$ cat src/rtl/adder_pkg.sv
// Shared types and constants for the arbitrated sign-magnitude/unsigned adder.
package adder_pkg;

  localparam int DW = 8;

  typedef enum logic [1:0] {
    ST_IDLE = 2'd0,
    ST_EXEC = 2'd1,
    ST_RESP = 2'd2
  } state_t;

endpackage

$ cat src/rtl/sm_adder8.sv
// Combinational 8-bit adder: unsigned (9-bit sum) or sign-magnitude with
// magnitude-overflow flag and sign taken from the larger magnitude.
module sm_adder8
  import adder_pkg::*;
(
  input  logic          iSA,
  input  logic [DW-1:0] iData_a,
  input  logic [DW-1:0] iData_b,
  output logic [DW:0]   oData,
  output logic          oData_C
);

  logic [DW-2:0] magA_s;
  logic [DW-2:0] magB_s;
  logic [DW-1:0] magSum_s;
  logic [DW:0]   uSum_s;

  assign magA_s   = iData_a[DW-2:0];
  assign magB_s   = iData_b[DW-2:0];
  assign uSum_s   = {1'b0, iData_a} + {1'b0, iData_b};
  assign magSum_s = {1'b0, magA_s} + {1'b0, magB_s};

  // Select result by mode and sign relationship; equal magnitudes of opposite sign give +0
  always_comb begin
    oData   = '0;
    oData_C = 1'b0;
    if (!iSA) begin
      oData   = uSum_s;
      oData_C = uSum_s[DW];
    end else if (iData_a[DW-1] == iData_b[DW-1]) begin
      oData   = {iData_a[DW-1], magSum_s};
      oData_C = magSum_s[DW-1];
    end else if (magA_s > magB_s) begin
      oData   = {iData_a[DW-1], 1'b0, magA_s - magB_s};
      oData_C = 1'b0;
    end else if (magB_s > magA_s) begin
      oData   = {iData_b[DW-1], 1'b0, magB_s - magA_s};
      oData_C = 1'b0;
    end else begin
      oData   = '0;
      oData_C = 1'b0;
    end
  end

endmodule

$ cat src/rtl/adder_arbiter.sv
// Round-robin arbiter sharing one sm_adder8 among NREQ requesters with
// valid/ready on both sides; responses are tagged with the requester ID.
module adder_arbiter
  import adder_pkg::*;
#(
  parameter int NREQ = 4,
  parameter int IDW  = (NREQ > 2) ? $clog2(NREQ) : 1
) (
  input  logic             iClk,
  input  logic             iRst_n,
  input  logic [NREQ-1:0]  iReq_valid,
  output logic [NREQ-1:0]  oReq_ready,
  input  logic [NREQ-1:0]  iReq_sa,
  input  logic [DW*NREQ-1:0] iReq_a,
  input  logic [DW*NREQ-1:0] iReq_b,
  output logic             oRsp_valid,
  input  logic             iRsp_ready,
  output logic [IDW-1:0]   oRsp_id,
  output logic [DW:0]      oRsp_data,
  output logic             oRsp_c
);

  state_t          state_r;
  logic [IDW-1:0]  ptr_r;
  logic [IDW-1:0]  id_r;
  logic            sa_r;
  logic [DW-1:0]   a_r;
  logic [DW-1:0]   b_r;
  logic            rspValid_r;
  logic [DW:0]     rspData_r;
  logic            rspC_r;

  logic [IDW-1:0]  winner_s;
  logic            anyValid_s;
  logic [IDW-1:0]  nextPtr_s;
  logic [NREQ-1:0] ready_s;
  logic [DW:0]     sum_s;
  logic            sumC_s;

  sm_adder8 uAdder (
    .iSA     (sa_r),
    .iData_a (a_r),
    .iData_b (b_r),
    .oData   (sum_s),
    .oData_C (sumC_s)
  );

  // Scan from the farthest offset down so the request closest to ptr wins
  always_comb begin
    logic [IDW:0]   raw;
    logic [IDW-1:0] idx;
    winner_s   = '0;
    anyValid_s = 1'b0;
    raw        = '0;
    idx        = '0;
    for (int i = NREQ - 1; i >= 0; i--) begin
      raw        = {1'b0, ptr_r} + (IDW+1)'(i);
      idx        = (raw >= (IDW+1)'(NREQ)) ? IDW'(raw - (IDW+1)'(NREQ)) : raw[IDW-1:0];
      winner_s   = iReq_valid[idx] ? idx : winner_s;
      anyValid_s = anyValid_s | iReq_valid[idx];
    end
  end

  // Grant is offered only while idle
  always_comb begin
    ready_s = '0;
    if ((state_r == ST_IDLE) && anyValid_s) begin
      ready_s[winner_s] = 1'b1;
    end else begin
      ready_s = '0;
    end
  end

  assign nextPtr_s  = (id_r == IDW'(NREQ - 1)) ? '0 : id_r + IDW'(1);
  assign oReq_ready = ready_s;
  assign oRsp_valid = rspValid_r;
  assign oRsp_id    = id_r;
  assign oRsp_data  = rspData_r;
  assign oRsp_c     = rspC_r;

  // Control FSM: capture operands, register the sum, hold the response until taken
  always_ff @(posedge iClk or negedge iRst_n) begin
    if (!iRst_n) begin
      state_r    <= ST_IDLE;
      ptr_r      <= '0;
      id_r       <= '0;
      sa_r       <= 1'b0;
      a_r        <= '0;
      b_r        <= '0;
      rspValid_r <= 1'b0;
      rspData_r  <= '0;
      rspC_r     <= 1'b0;
    end else begin
      case (state_r)
        ST_IDLE: begin
          if (anyValid_s) begin
            sa_r    <= iReq_sa[winner_s];
            a_r     <= iReq_a[int'(winner_s)*DW +: DW];
            b_r     <= iReq_b[int'(winner_s)*DW +: DW];
            id_r    <= winner_s;
            state_r <= ST_EXEC;
          end
        end
        ST_EXEC: begin
          rspData_r  <= sum_s;
          rspC_r     <= sumC_s;
          rspValid_r <= 1'b1;
          state_r    <= ST_RESP;
        end
        ST_RESP: begin
          if (iRsp_ready) begin
            rspValid_r <= 1'b0;
            ptr_r      <= nextPtr_s;
            state_r    <= ST_IDLE;
          end
        end
        default: begin
          rspValid_r <= 1'b0;
          state_r    <= ST_IDLE;
        end
      endcase
    end
  end

endmodule

$ cat config.mk
export PLATFORM = asap7
export DESIGN_NAME = adder_arbiter
export DESIGN_NICKNAME = d
export VERILOG_FILES = /design/src/rtl/adder_pkg.sv /design/src/rtl/sm_adder8.sv /design/src/rtl/adder_arbiter.sv
export SDC_FILE = /design/constraint.sdc
export NUM_CORES = 1
export LEC_CHECK = 0
export BUFFER_PORTS_ARGS = -buffer_cell BUFx2_ASAP7_75t_R
export CORE_ASPECT_RATIO = 0.8
export CORE_MARGIN = 0.75
export CORE_UTILIZATION = 42
export CORNER = TC
export CTS_CLUSTER_SIZE = 12
export DETAILED_ROUTE_END_ITERATION = 16
export GPL_ROUTABILITY_DRIVEN = 1
export PLACE_DENSITY = 0.66
export SYNTH_ARGS = -nofsm -noshare
export SYNTH_HDL_FRONTEND = slang
export SYNTH_SLANG_ARGS = --single-unit
$ cat constraint.sdc
# times in ps, capacitances in fF
create_clock -name iClk -period 520 [get_ports iClk]
set_input_delay 52 -clock iClk [delete_from_list [all_inputs] [get_ports iClk]]
set_output_delay 52 -clock iClk [all_outputs]
set_load 2 [all_outputs]
## Word level (Yosys, flattened, before mapping)

Cells that the tools add are included.

- Register bits: 34
- Input bits: 75
- Output and inout port bits: 17
- Logic and storage cells: 85

- Add/subtract/negate cells: 12
- Magnitude comparators: 12
- Eq/ne operators: 6
- Shift-type cells: 2
- Mux-type cells: 33
- Bitwise gates (word level): 4
- Reductions and logical operators: 7

Operator list:

| cell | count |
|---|---|
| $shiftx 32x6->8 | 2 |
| $mux 9 | 4 |
| $mux 2 | 11 |
| $lt 2x3->1 const B | 5 |
| $gt 7x7->1 | 2 |
| $sub 7x7->7 | 2 |
| $bmux 1 s2 | 5 |
| $add 8x8->9 | 1 |
| $ge 3x3->1 const B | 3 |
| $mux 1 | 9 |
| $add 7x7->8 | 1 |
| $reduce_and 2->1 | 4 |
| $sub 2x1->2 const B | 4 |
| $add 2x2->3 const B | 2 |
| $pmux 2 s3 | 1 |
| $eq 2x2->1 const B | 2 |
| $mux 4 | 1 |
| $ne 2x2->1 const B | 2 |
| $add 2x1->3 const B | 1 |
| $ge 2x3->1 const B | 1 |
| $or 1x1->1 | 3 |
| $pmux 1 s3 | 1 |
| $add 2x1->2 const B | 1 |
| $demux 1 s2 | 1 |
| other kinds (6) | 7 |

## Longest topological paths before layout

Gate-level depths: netlist of the first run.

- Depth in word-level cells: 14
- Mapped depth: 12
- Depth with buffers taken out: 11

## Hierarchy

From an unflattened synthesis of the first run, not the netlist that was laid out.

- Cell total of the unflattened synthesis: 394
- Area, all modules: 47.531 µm²

Modules (own cells, without submodules):

| module | instances | cells each | area each (µm²) | sequential area each (µm²) |
|---|---|---|---|---|
| adder_arbiter | 1 | 248 | 31.143 | 12.889 |
| sm_adder8 | 1 | 146 | 16.388 | 0.000 |

## Worst setup path before layout of the first run

OpenSTA, ideal clock, no wires.

- Kind: reg2reg
- Start point: register b_r[1]
- End point: register rspC_r (netlist: oRsp_c)
- Arrival: 373.3 ps
- Required time: 491.5 ps
- Path slack: 118.2 ps
- Cell stages (with the launch flop): 11
- Path buffers: 0
- Period minus slack after synthesis: 401.8 ps
- Cell sequence: DFFASRHQNx1 > INVx1 > FAx1 > INVx1 > FAx1 > MAJx2 > MAJx2 > MAJx2 > MAJx2 > OR3x1 > AOI22x1

- Word-level cells in the longest chain between the ends: 3
- Elaborated cells between the ends (all ways): 4
- Classes of those cells: 2 x add/sub; 2 x mux

RTL lines:

| element | RTL line | RTL |
|---|---|---|
| from (decl) | adder_arbiter.sv:28 | `logic [DW-1:0] b_r;` |
| from (signal assigned) | adder_arbiter.sv:99 | `b_r <= iReq_b[int'(winner_s)*DW +: DW];` |
| $add 7x7->8 | sm_adder8.sv:21 | `assign magSum_s = {1'b0, magA_s} + {1'b0, magB_s};` |
| $mux 1 | sm_adder8.sv:30 | `end else if (iData_a[DW-1] == iData_b[DW-1]) begin` |
| $mux 1 * | sm_adder8.sv:27 | `if (!iSA) begin` |
| to (signal assigned) | adder_arbiter.sv:106 | `rspC_r <= sumC_s;` |
| to (decl) | adder_arbiter.sv:31 | `logic rspC_r;` |

Every way passes the cells marked *; elsewhere a longest branch is shown, timed or not.
A chain may end at the register's enable or synchronous reset.

## Worst setup path after layout of the first run

- Start point: register state_r[1]
- End point: output port oReq_ready[3]

- Word-level cells in the longest chain between the ends: 3

RTL lines:

| element | RTL line | RTL |
|---|---|---|
| from (decl) | adder_arbiter.sv:23 | `state_t state_r;` |
| from (signal assigned) | adder_arbiter.sv:84 | `state_r <= ST_IDLE;` |
| from (signal assigned) | adder_arbiter.sv:101 | `state_r <= ST_EXEC;` |
| from (signal assigned) | adder_arbiter.sv:108 | `state_r <= ST_RESP;` |
| $logic_not 2->1 | adder_arbiter.sv:67 | `if ((state_r == ST_IDLE) && anyValid_s) begin` |
| $logic_and 1x1->1 | adder_arbiter.sv:67 |  |
| $mux 4 | adder_arbiter.sv:67 |  |
| to (decl) | adder_arbiter.sv:12 | `output logic [NREQ-1:0] oReq_ready,` |

Every way passes these cells.

==> metrics.csv, run 1 <==
metric,value,unit
required,468,ps
worst_slew_pin_slew,176,ps
slowest_stage,DFFASRHQNx1,
synth_area,46.7,sq um
setup_slack,92.8,ps
row_count,34,
slowest_delay,92,ps
clock_skew,3.53,ps
dieHeight,10.9,um
h-tree-depth,2,
track_usage,8.01,%
cts-root-buf,BUFx4,
drive_above_1_share,45.5,%
criticalPathCategory,reg -> out,
p_per_area,16300,nW/um^2
grt_max_degree,50,
rsz0062_at_grt,no,
drc_errors,0,
hp-class,in -> async,
cts-buffers-inserted,5,
relSlewSlack,45.0,%
crit_chain,NAND3x1 -> INVx1 -> BUFx3 -> AND3x1 -> BUFx2,
synth.area.top_cells,"DFFASRHQNx1 (28%), AO21x1 (6.0%), NAND2x1 (6.0%)",
cts_buffer_depth,2,
syn_inst,373,
fin_crit_sh,82.2,%
wire_per_inst,1.70,um
reg2reg_depth,11,
port_buffers,91,
regArea,12.9,sq um
synthArstFlopShare,100,%
areaGrowthSynthToFinish,19.3,%
gp_congestion,0.558,
die_area,145,sq um
hold_viol,0,
fmax,2340,MHz
drtIter0Drc,92,
crit_fanout,15,
ys_types,39,
maxCapViolations,0,
setup_violations,0,
cts_tree,built,
grt_pass1_wl,1550,um
run_status,"complete, no violations",
clk_latency,56,ps
post-synth-top-count-cell,INVx1,
drtPass1Iterations,4,
synth_top_area_share,27.6,%
core,108,sq um
pin_count,92,
yosys.area.top_type,DFFASRHQNx1,
yosys_warnings,1,
vias,3546,
drv_slew,0,
synth_common_cells,"INVx1 (51), DFFASRHQNx1 (34), AO21x1 (32), NAND2x1 (32), AND2x2 (29)",
cts_hold_buf,0,
arrival,375,ps
crit_path_start_kind,flip-flop,
nets,559,
drtAntennaViolNets,0,
grt_pass1_vias,3284,
nFillCells,595,
start_util,43.2,%
synth-main-ff-cell,DFFASRHQNx1,
antenna_cells,0,
hpwl,765,um
via_per_inst,6.46,
clock_sink_count,34,
finalCriticalPeriod,427,ps
post_cts_resized,0,
die_w,13.3,um
post-cts-setup-buffer-count,0,
p_leak,37.2,nW
finalSetupTns,0,ps
grt_overflow,0,
ys_seq_area_share,27.6,%
multi_input_area,29.3,sq um
preCtsSetupSlack,104,ps
path_clk_slew,23,ps
avgSynthCellArea,0.125,sq um
synth_seq_cells,34,
wirelength,935,um
ir_drop,3.14,mV
critical_path.endpoint_type,output pin,
==> through the flow <==
stage	std cells	instance area [sq um]	hold slack [ps]	total power, mW	util, %
after floorplan	406	48.1	30.8	0.798	-
final	549	55.7	16.3	0.906	51.5
after global routing	549	55.7	20.0	0.946	51.5
after global placement	541	54.8	57.3	0.848	50.7
after CTS	549	55.7	19.6	0.909	51.5
after detailed placement	541	54.8	57.9	0.853	50.7
==> final timing paths <==
check,startpoint,end,slack (ps)
max,state_r[1],oReq_ready[3],93
min,iRst_n,oRsp_data[4],16
max reg2reg,b_r[1],oRsp_data[7],100
min reg2reg,oRsp_data[8],oRsp_data[8],57
max in group asynchronous,iRst_n,a_r[1],470
min in group iClk,iRsp_ready,state_r[1],21
==> layer usage <==
metal	track usage, %	vias to the layer above	wire length (um)
M1	-	1444	-
M2	21.6	1880	434
M3	12.1	200	362
M4	4.71	22	126
M5	1.38	0	12
M6	0	0	0
M7	0	-	0
==> sequential cells by signal, summed over array words and instances, names as in the netlist <==
register,count
ptr_r,2
b_r,8
oRsp_data,9
oRsp_valid,1
oRsp_c,1
state_r,2
oRsp_id,2
a_r,8
sa_r,1
==> kinds of logic after synthesis <==
family                     Yosys count  synth area share (%)
other                                1                0.0937
DFF                                 34                  27.6
AOI/OAI and AO/OA                  120                  30.7
adders and majority gates           17                  5.40
buffers and inverters               78                  9.40
and+or+nand+nor                    103                  19.9
xor gates and xnor gates            20                  6.94
==> critical path, delay by kind of cell, from the launching register on <==
family,cells,cell delay [ps]
flops,1,92
buf+inv,3,136
simple gates,2,90
==> power breakdown <==
group,leakage [nW],switching (mW),internal (mW)
sequential,6.18,0.0638,0.141
clock,1.09,0.0289,0.0261
combinational,30.0,0.308,0.338
==> layout make-up <==
| type | count | area share (%) |
|---|---|---|
| flip-flops and latches | 34 | 23.2 |
| multi-input cells | 260 | 52.7 |
| clock buffers | 6 | 1.23 |
| well taps | 68 | 3.56 |
| tie cells | 34 | 2.67 |
| inverters | 53 | 4.22 |
| clock inverters | 2 | 0.367 |
| repair buffers | 92 | 12.1 |
==> layout by cell type (no fill, tap or decap), types with 4 or more instances in the layout <==
cell type,n
XOR2x2,4
TIEHIx1,34
XNOR2x2,14
BUFx2,91
BUFx4,5
AOI21x1,6
MAJx2,13
AND3x1,14
FAx1,4
AO21x1,32
OA22x2,10
NOR2x1,6
OA21x2,18
OAI21x1,9
INVx1,51
OR3x1,12
AO22x1,6
NAND2x1,32
AO211x2,4
AND2x2,29
OA211x2,18
DFFASRHQNx1,34
Note: power is estimated with default switching activity, not from simulation.
==> run 2, diff against run 1 <==
- ABC_AREA: not set -> 1
- PLACE_DENSITY: 0.66 -> 0.65
- clock period: 520 -> 432 ps (I/O delays scaled with it)
==> run 2 against run 1 <==
Final area rose by 17%. Clock-buffer cell count rose by 2. Worst hold slack got worse by 6.5 ps. First-iteration DRC count fell by 3.3%. Utilization fell by 0.11 points. Final cell count rose by 22%. Die area rose by 14%. Sequential share of layout area fell by 3.4 points. Non-clock buffer count rose by 18. Clock skew fell by 0.11 ps. Area after synthesis rose by 17%.
==> metrics.csv, run 2 <==
metric,value,unit
run_status,"complete, no violations",
largest_register_ffs,9,
cpMostUsedCell,NAND2x1,
cts_hold_buf,0,
preCtsSetupSlack,32.4,ps
clock_skew,3.42,ps
relSlewSlack,51.1,%
crit_path_start_kind,flip-flop,
grt_pass1_wl,1850,um
antenna_cells,0,
grt_max_degree,35,
drive_above_1_share,35.0,%
wirelength,1090,um
fmax,2380,MHz
hpwl,941,um
synth_seq_cells,34,
synth_top_area_share,23.7,%
ys_seq_area_share,23.7,%
fin_crit_sh,97.4,%
port_buffers,91,
hold_viol,0,
required,389,ps
drtAntennaViolNets,0,
cp_num_buf_inv,4,
drt-m2-wl,463,um
maxCapViolations,0,
post-synth-top-count-cell,INVx1,
cts_tree,built,
mostFrequentLayoutCells,"BUFx2 (92), INVx1 (69), OAI21x1 (68)",
finalCriticalPeriod,421,ps
synth.area.top_cells,"DFFASRHQNx1 (24%), OAI21x1 (15%), NOR2x1 (8.5%)",
cts_buffer_depth,2,
rsz0062_at_grt,yes,
start_util,42.9,%
fin_area,65.2,sq um
m3_length,512,um
track_usage,8.68,%
die_w,14.2,um
vias,4014,
areaGrowthSynthToFinish,19.7,%
drc_errors,0,
via_per_inst,6.01,
slowest_delay,77,ps
routed-wl-m4,89,um
pin_count,92,
crit_fanout,7,
h-tree-depth,2,
wire_per_inst,1.64,um
die_area,166,sq um
clk_latency,56,ps
ys_types,31,
syn_inst,461,
criticalPathCategory,reg -> out,
arrival,377,ps
crit_chain,INVx3 -> NAND2x1 -> NAND2x1 -> NOR2x2 -> NOR2x1 -> NAND2x1 -> OAI21x1 -> BUFx4f -> INVx3 -> NOR2x1 -> BUFx2,
drtPass1Iterations,2,
multi_input_area,35.7,sq um
synth_common_cells,"INVx1 (69), OAI21x1 (68), NOR2x1 (53)",
yosys.area.top_type,DFFASRHQNx1,
crit_family,buffers and inverters,
synth-main-ff-cell,DFFASRHQNx1,
cts-buffers-inserted,5,
slowest_stage,DFFASRHQNx1,
post-route-util,51.4,%
cts-root-buf,BUFx4,
setup_violations,0,
post_dp_cell_area,63.4,sq um
drv_slew,0,
clock_sink_count,34,
final_common_cell,BUFx2,
regArea,12.9,sq um
nets,672,
gp_congestion,0.539,
dieHeight,11.7,um
path_clk_slew,22,ps
grt_pass1_vias,4161,
avgSynthCellArea,0.118,sq um
critical_path.endpoint_type,output pin,
worst_slew_pin_slew,156,ps
drtIter0Drc,89,
row_count,37,
hp-class,in -> async,
core,127,sq um
synthArstFlopShare,100,%
grt_overflow,0,
nFillCells,741,
finalSetupTns,0,ps
yosys_warnings,1,
synth_area,54.4,sq um
setup_slack,11.3,ps
## run 2: cell count changes after synthesis, moves of 9 or more
cell	previous run	this run
XNOR2x2	14	5
INVx1	51	69
OA211x2	18	0
MAJx2	13	4
NOR2x1	6	53
OR3x1	12	2
BUFx2	18	4
OA22x2	10	0
OAI21x1	9	68
AOI211x1	0	11
NAND2x1	32	51
## run 2: area by class of cell
cell class	instances	area share (%)
multi-input cells	332	54.7
flip-flops and latches	34	19.8
repair buffers	110	13.0
inverters	76	5.37
well taps	74	3.31
tie cells	34	2.28
clock buffers	8	1.48
## run 2: what timing repair did
action | in CTS | in global routing
gates resized for setup | 4 | 1
endpoints found under the setup margin | 4 | 3
cloned | 0 | 0
pin swaps | 1 | 2
setup buffers | 2 | 6
## run 2: worst register-to-register path: stages (launching register included)
cell	delay, ps
DFFASRHQNx1	77
BUFx6f	34
NAND2x2	20
AO21x1	28
NAND2x1	18
AOI21x1	17
NAND2x1	17
NAND2x2	17
BUFx3	36
BUFx6f	45
AND2x2	33
NOR2x1	12
OAI21x1	13
## run 2: layer usage
metal / up-vias / GRT usage [%] / share of wire [%]
M4: 48 / 3.15 / 8.1
M6: 0 / 0 / 0
M1: 1674 / - / -
M5: 0 / 1.50 / 2.6
M7: - / 0 / 0
M2: 2102 / 20.5 / 42
M3: 190 / 17.1 / 47
## run 2: through the flow
stage	std cells	hold slack [ps]
6_report	668	9.75
3_5_place_dp	652	56.6
4_1_cts	662	9.92
2_1_floorplan	494	22.0
5_1_grt	668	10.3
3_3_place_gp	652	56.4
## run 2: cell families (layout without fill, tap and decap cells)
family,after synthesis,count (layout),share of synthesized area (%)
simple gates,173,173,29.7
compound gates,132,132,27.7
buf+inv,94,194,10.7
flops,34,34,23.7
xor+xnor,19,19,5.65
fa+ha+maj,8,8,2.46
other cells,1,34,0.0804
## run 2: final timing paths
| check | endpoint | slack (ps) | cells after the start | startpoint |
|---|---|---|---|---|
| worst min register to register | oRsp_data[3] | 56 | 1 | oRsp_data[3] |
| worst min-delay path | oRsp_data[7] | 10 | 1 | iRst_n |
| min in group iClk | a_r[1] | 11 | 3 | iReq_a[25] |
| max in group asynchronous | a_r[2] | 386 | 1 | iRst_n |
| worst max register to register | a_r[7] | 47 | 12 | ptr_r[0] |
| worst max-delay path | oReq_ready[2] | 11 | 11 | ptr_r[0] |
Power of run 2 is left out: the tool's default activity adds up to more than one toggle a clock period on the data nets, which glitch-free logic cannot reach.
==> run 3, diff against run 2 <==
- ABC_AREA: 1 -> not set
- PLACE_DENSITY: 0.65 -> 0.66
- TNS_END_PERCENT: not set -> 5
==> run 3 against run 2 <==
Utilization increased by 0.59 points. Critical path depth decreased by 6. Via count decreased by 11%. Largest cell class unchanged. Die area decreased by 13%. Highest routed layer unchanged.
==> metrics.csv, run 3 (same netlist as run 1, synthesis figures left out) <==
metric,value,unit
dieHeight,10.9,um
core,108,sq um
drtIter0Drc,73,
clock_sink_count,34,
post_cts_resized,0,
grt_pass1_wl,1520,um
fin_crit_sh,91.7,%
p_int,0.617,mW
required,389,ps
m3_length,363,um
clk_latency,57,ps
power_frac_seq,21.4,%
gp_congestion,0.552,
worst_slew_pin_slew,165,ps
fin_total_pwr,1.10,mW
cts-root-buf,BUFx4,
fmax,2520,MHz
p_sw,0.481,mW
largest_register_ffs,9,
die_w,13.3,um
hpwl,772,um
pwr-share-clk,6.2,%
drc_errors,0,
cts_hold_buf,0,
power_frac_comb,72.4,%
wirelength,936,um
hp-class,in -> async,
maxCapViolations,0,
critical_path.endpoint_type,output pin,
cts_tree,built,
drtPass1Iterations,4,
clock_skew,4.13,ps
h-tree-depth,2,
p_per_area,19500,nW/um^2
swShare,43.8,%
grt_pass1_vias,3226,
drv_slew,0,
pin_count,92,
run_status,"complete, no violations",
relSlewSlack,48.6,%
p_leak,37.9,nW
antenna_cells,0,
row_count,34,
post-cts-setup-buffer-count,0,
start_util,43.2,%
hold_viol,0,
cts-buffers-inserted,5,
drtAntennaViolNets,0,
grt_max_degree,36,
criticalPathCategory,reg -> out,
track_usage,7.90,%
drt-m2-wl,428,um
preCtsSetupSlack,51.9,ps
arrival,353,ps
routed-wl-m4,129,um
mostFrequentLayoutCells,"BUFx2 (91), INVx1 (51), DFFASRHQNx1 (34), TIEHIx1 (34)",
finalCriticalPeriod,396,ps
final_common_cell,BUFx2,
port_buffers,91,
path_clk_slew,25,ps
nets,564,
ir_drop,4.00,mV
finalSetupTns,0,ps
die_area,145,sq um
crit_fanout,24,
wire_per_inst,1.69,um
crit_path_start_kind,flip-flop,
post-route-util,52.0,%
areaGrowthSynthToFinish,20.4,%
setup_violations,0,
grt_overflow,0,
via_per_inst,6.46,
rsz0062_at_grt,no,
highest_layer,M5,
drive_above_1_share,46.1,%
setup_slack,35.7,ps
vias,3577,
cts_buffer_depth,2,
[run 3: cell types whose count changed in the layout (fill, tap and decap cells not counted), sizes merged, moves of 11 or more]
cell    before  now
BUF        118  103
INV         76   55
OAI21       68    9
NAND2       58   32
OA211        0   18
AOI211      11    0
NOR2        57    6
[run 3: final cells by class]
| cell class | count | area, sq um |
|---|---|---|
| Tap cell | 68 | 1.98 |
| Tie cell | 34 | 1.49 |
| Timing Repair Buffer | 97 | 7.22 |
| Sequential cell | 34 | 12.9 |
| Inverter | 53 | 2.35 |
| Clock buffer | 6 | 0.714 |
| Multi-Input combinational cell | 260 | 29.3 |
| Clock inverter | 2 | 0.190 |
| Fill cell | 606 | 51.9 |
[run 3: through the flow]
| step | hold WS [ps] | area, sq um | instances |
|---|---|---|---|
| after floorplan | 22.0 | 48.1 | 406 |
| after global placement | 57.2 | 55.3 | 546 |
| after detailed placement | 57.7 | 55.3 | 546 |
| after CTS | 9.98 | 56.2 | 554 |
| after global routing | 11.4 | 56.2 | 554 |
| final | 9.30 | 56.2 | 554 |
[run 3: final timing paths]
kind	from	end	slack (ps)	cells after the start
worst max register to register	a_r[1]	oRsp_data[7]	50	11
worst min register to register	oRsp_c	oRsp_c	57	1
worst max-delay path	ptr_r[1]	oReq_ready[0]	36	5
max in group asynchronous	iRst_n	a_r[3]	390	1
min in group iClk	iRsp_ready	state_r[1]	12	3
worst min-delay path	iRst_n	oRsp_data[7]	9	1
[run 3: worst max-delay path, stage by stage (launching register included)]
cell	delay (ps)
DFFASRHQNx1	89
OA21x2	36
OA21x2	25
NAND2x1	72
AND3x1	46
BUFx2	22
[run 3: power groups by stage]
stage	registers, mW	logic, mW	clock network, mW
after global placement	0.238	0.794	0
final	0.235	0.794	0.0684
after CTS	0.235	0.799	0.0692
after detailed placement	0.238	0.798	0
after floorplan	0.205	0.755	0
after global routing	0.240	0.837	0.0717
[run 3: layer usage]
metal	up-vias	global-route usage [%]
M7	-	0
M6	0	0
M4	20	4.87
M5	0	1.44
M3	218	12.5
M2	1888	20.5
M1	1451	-
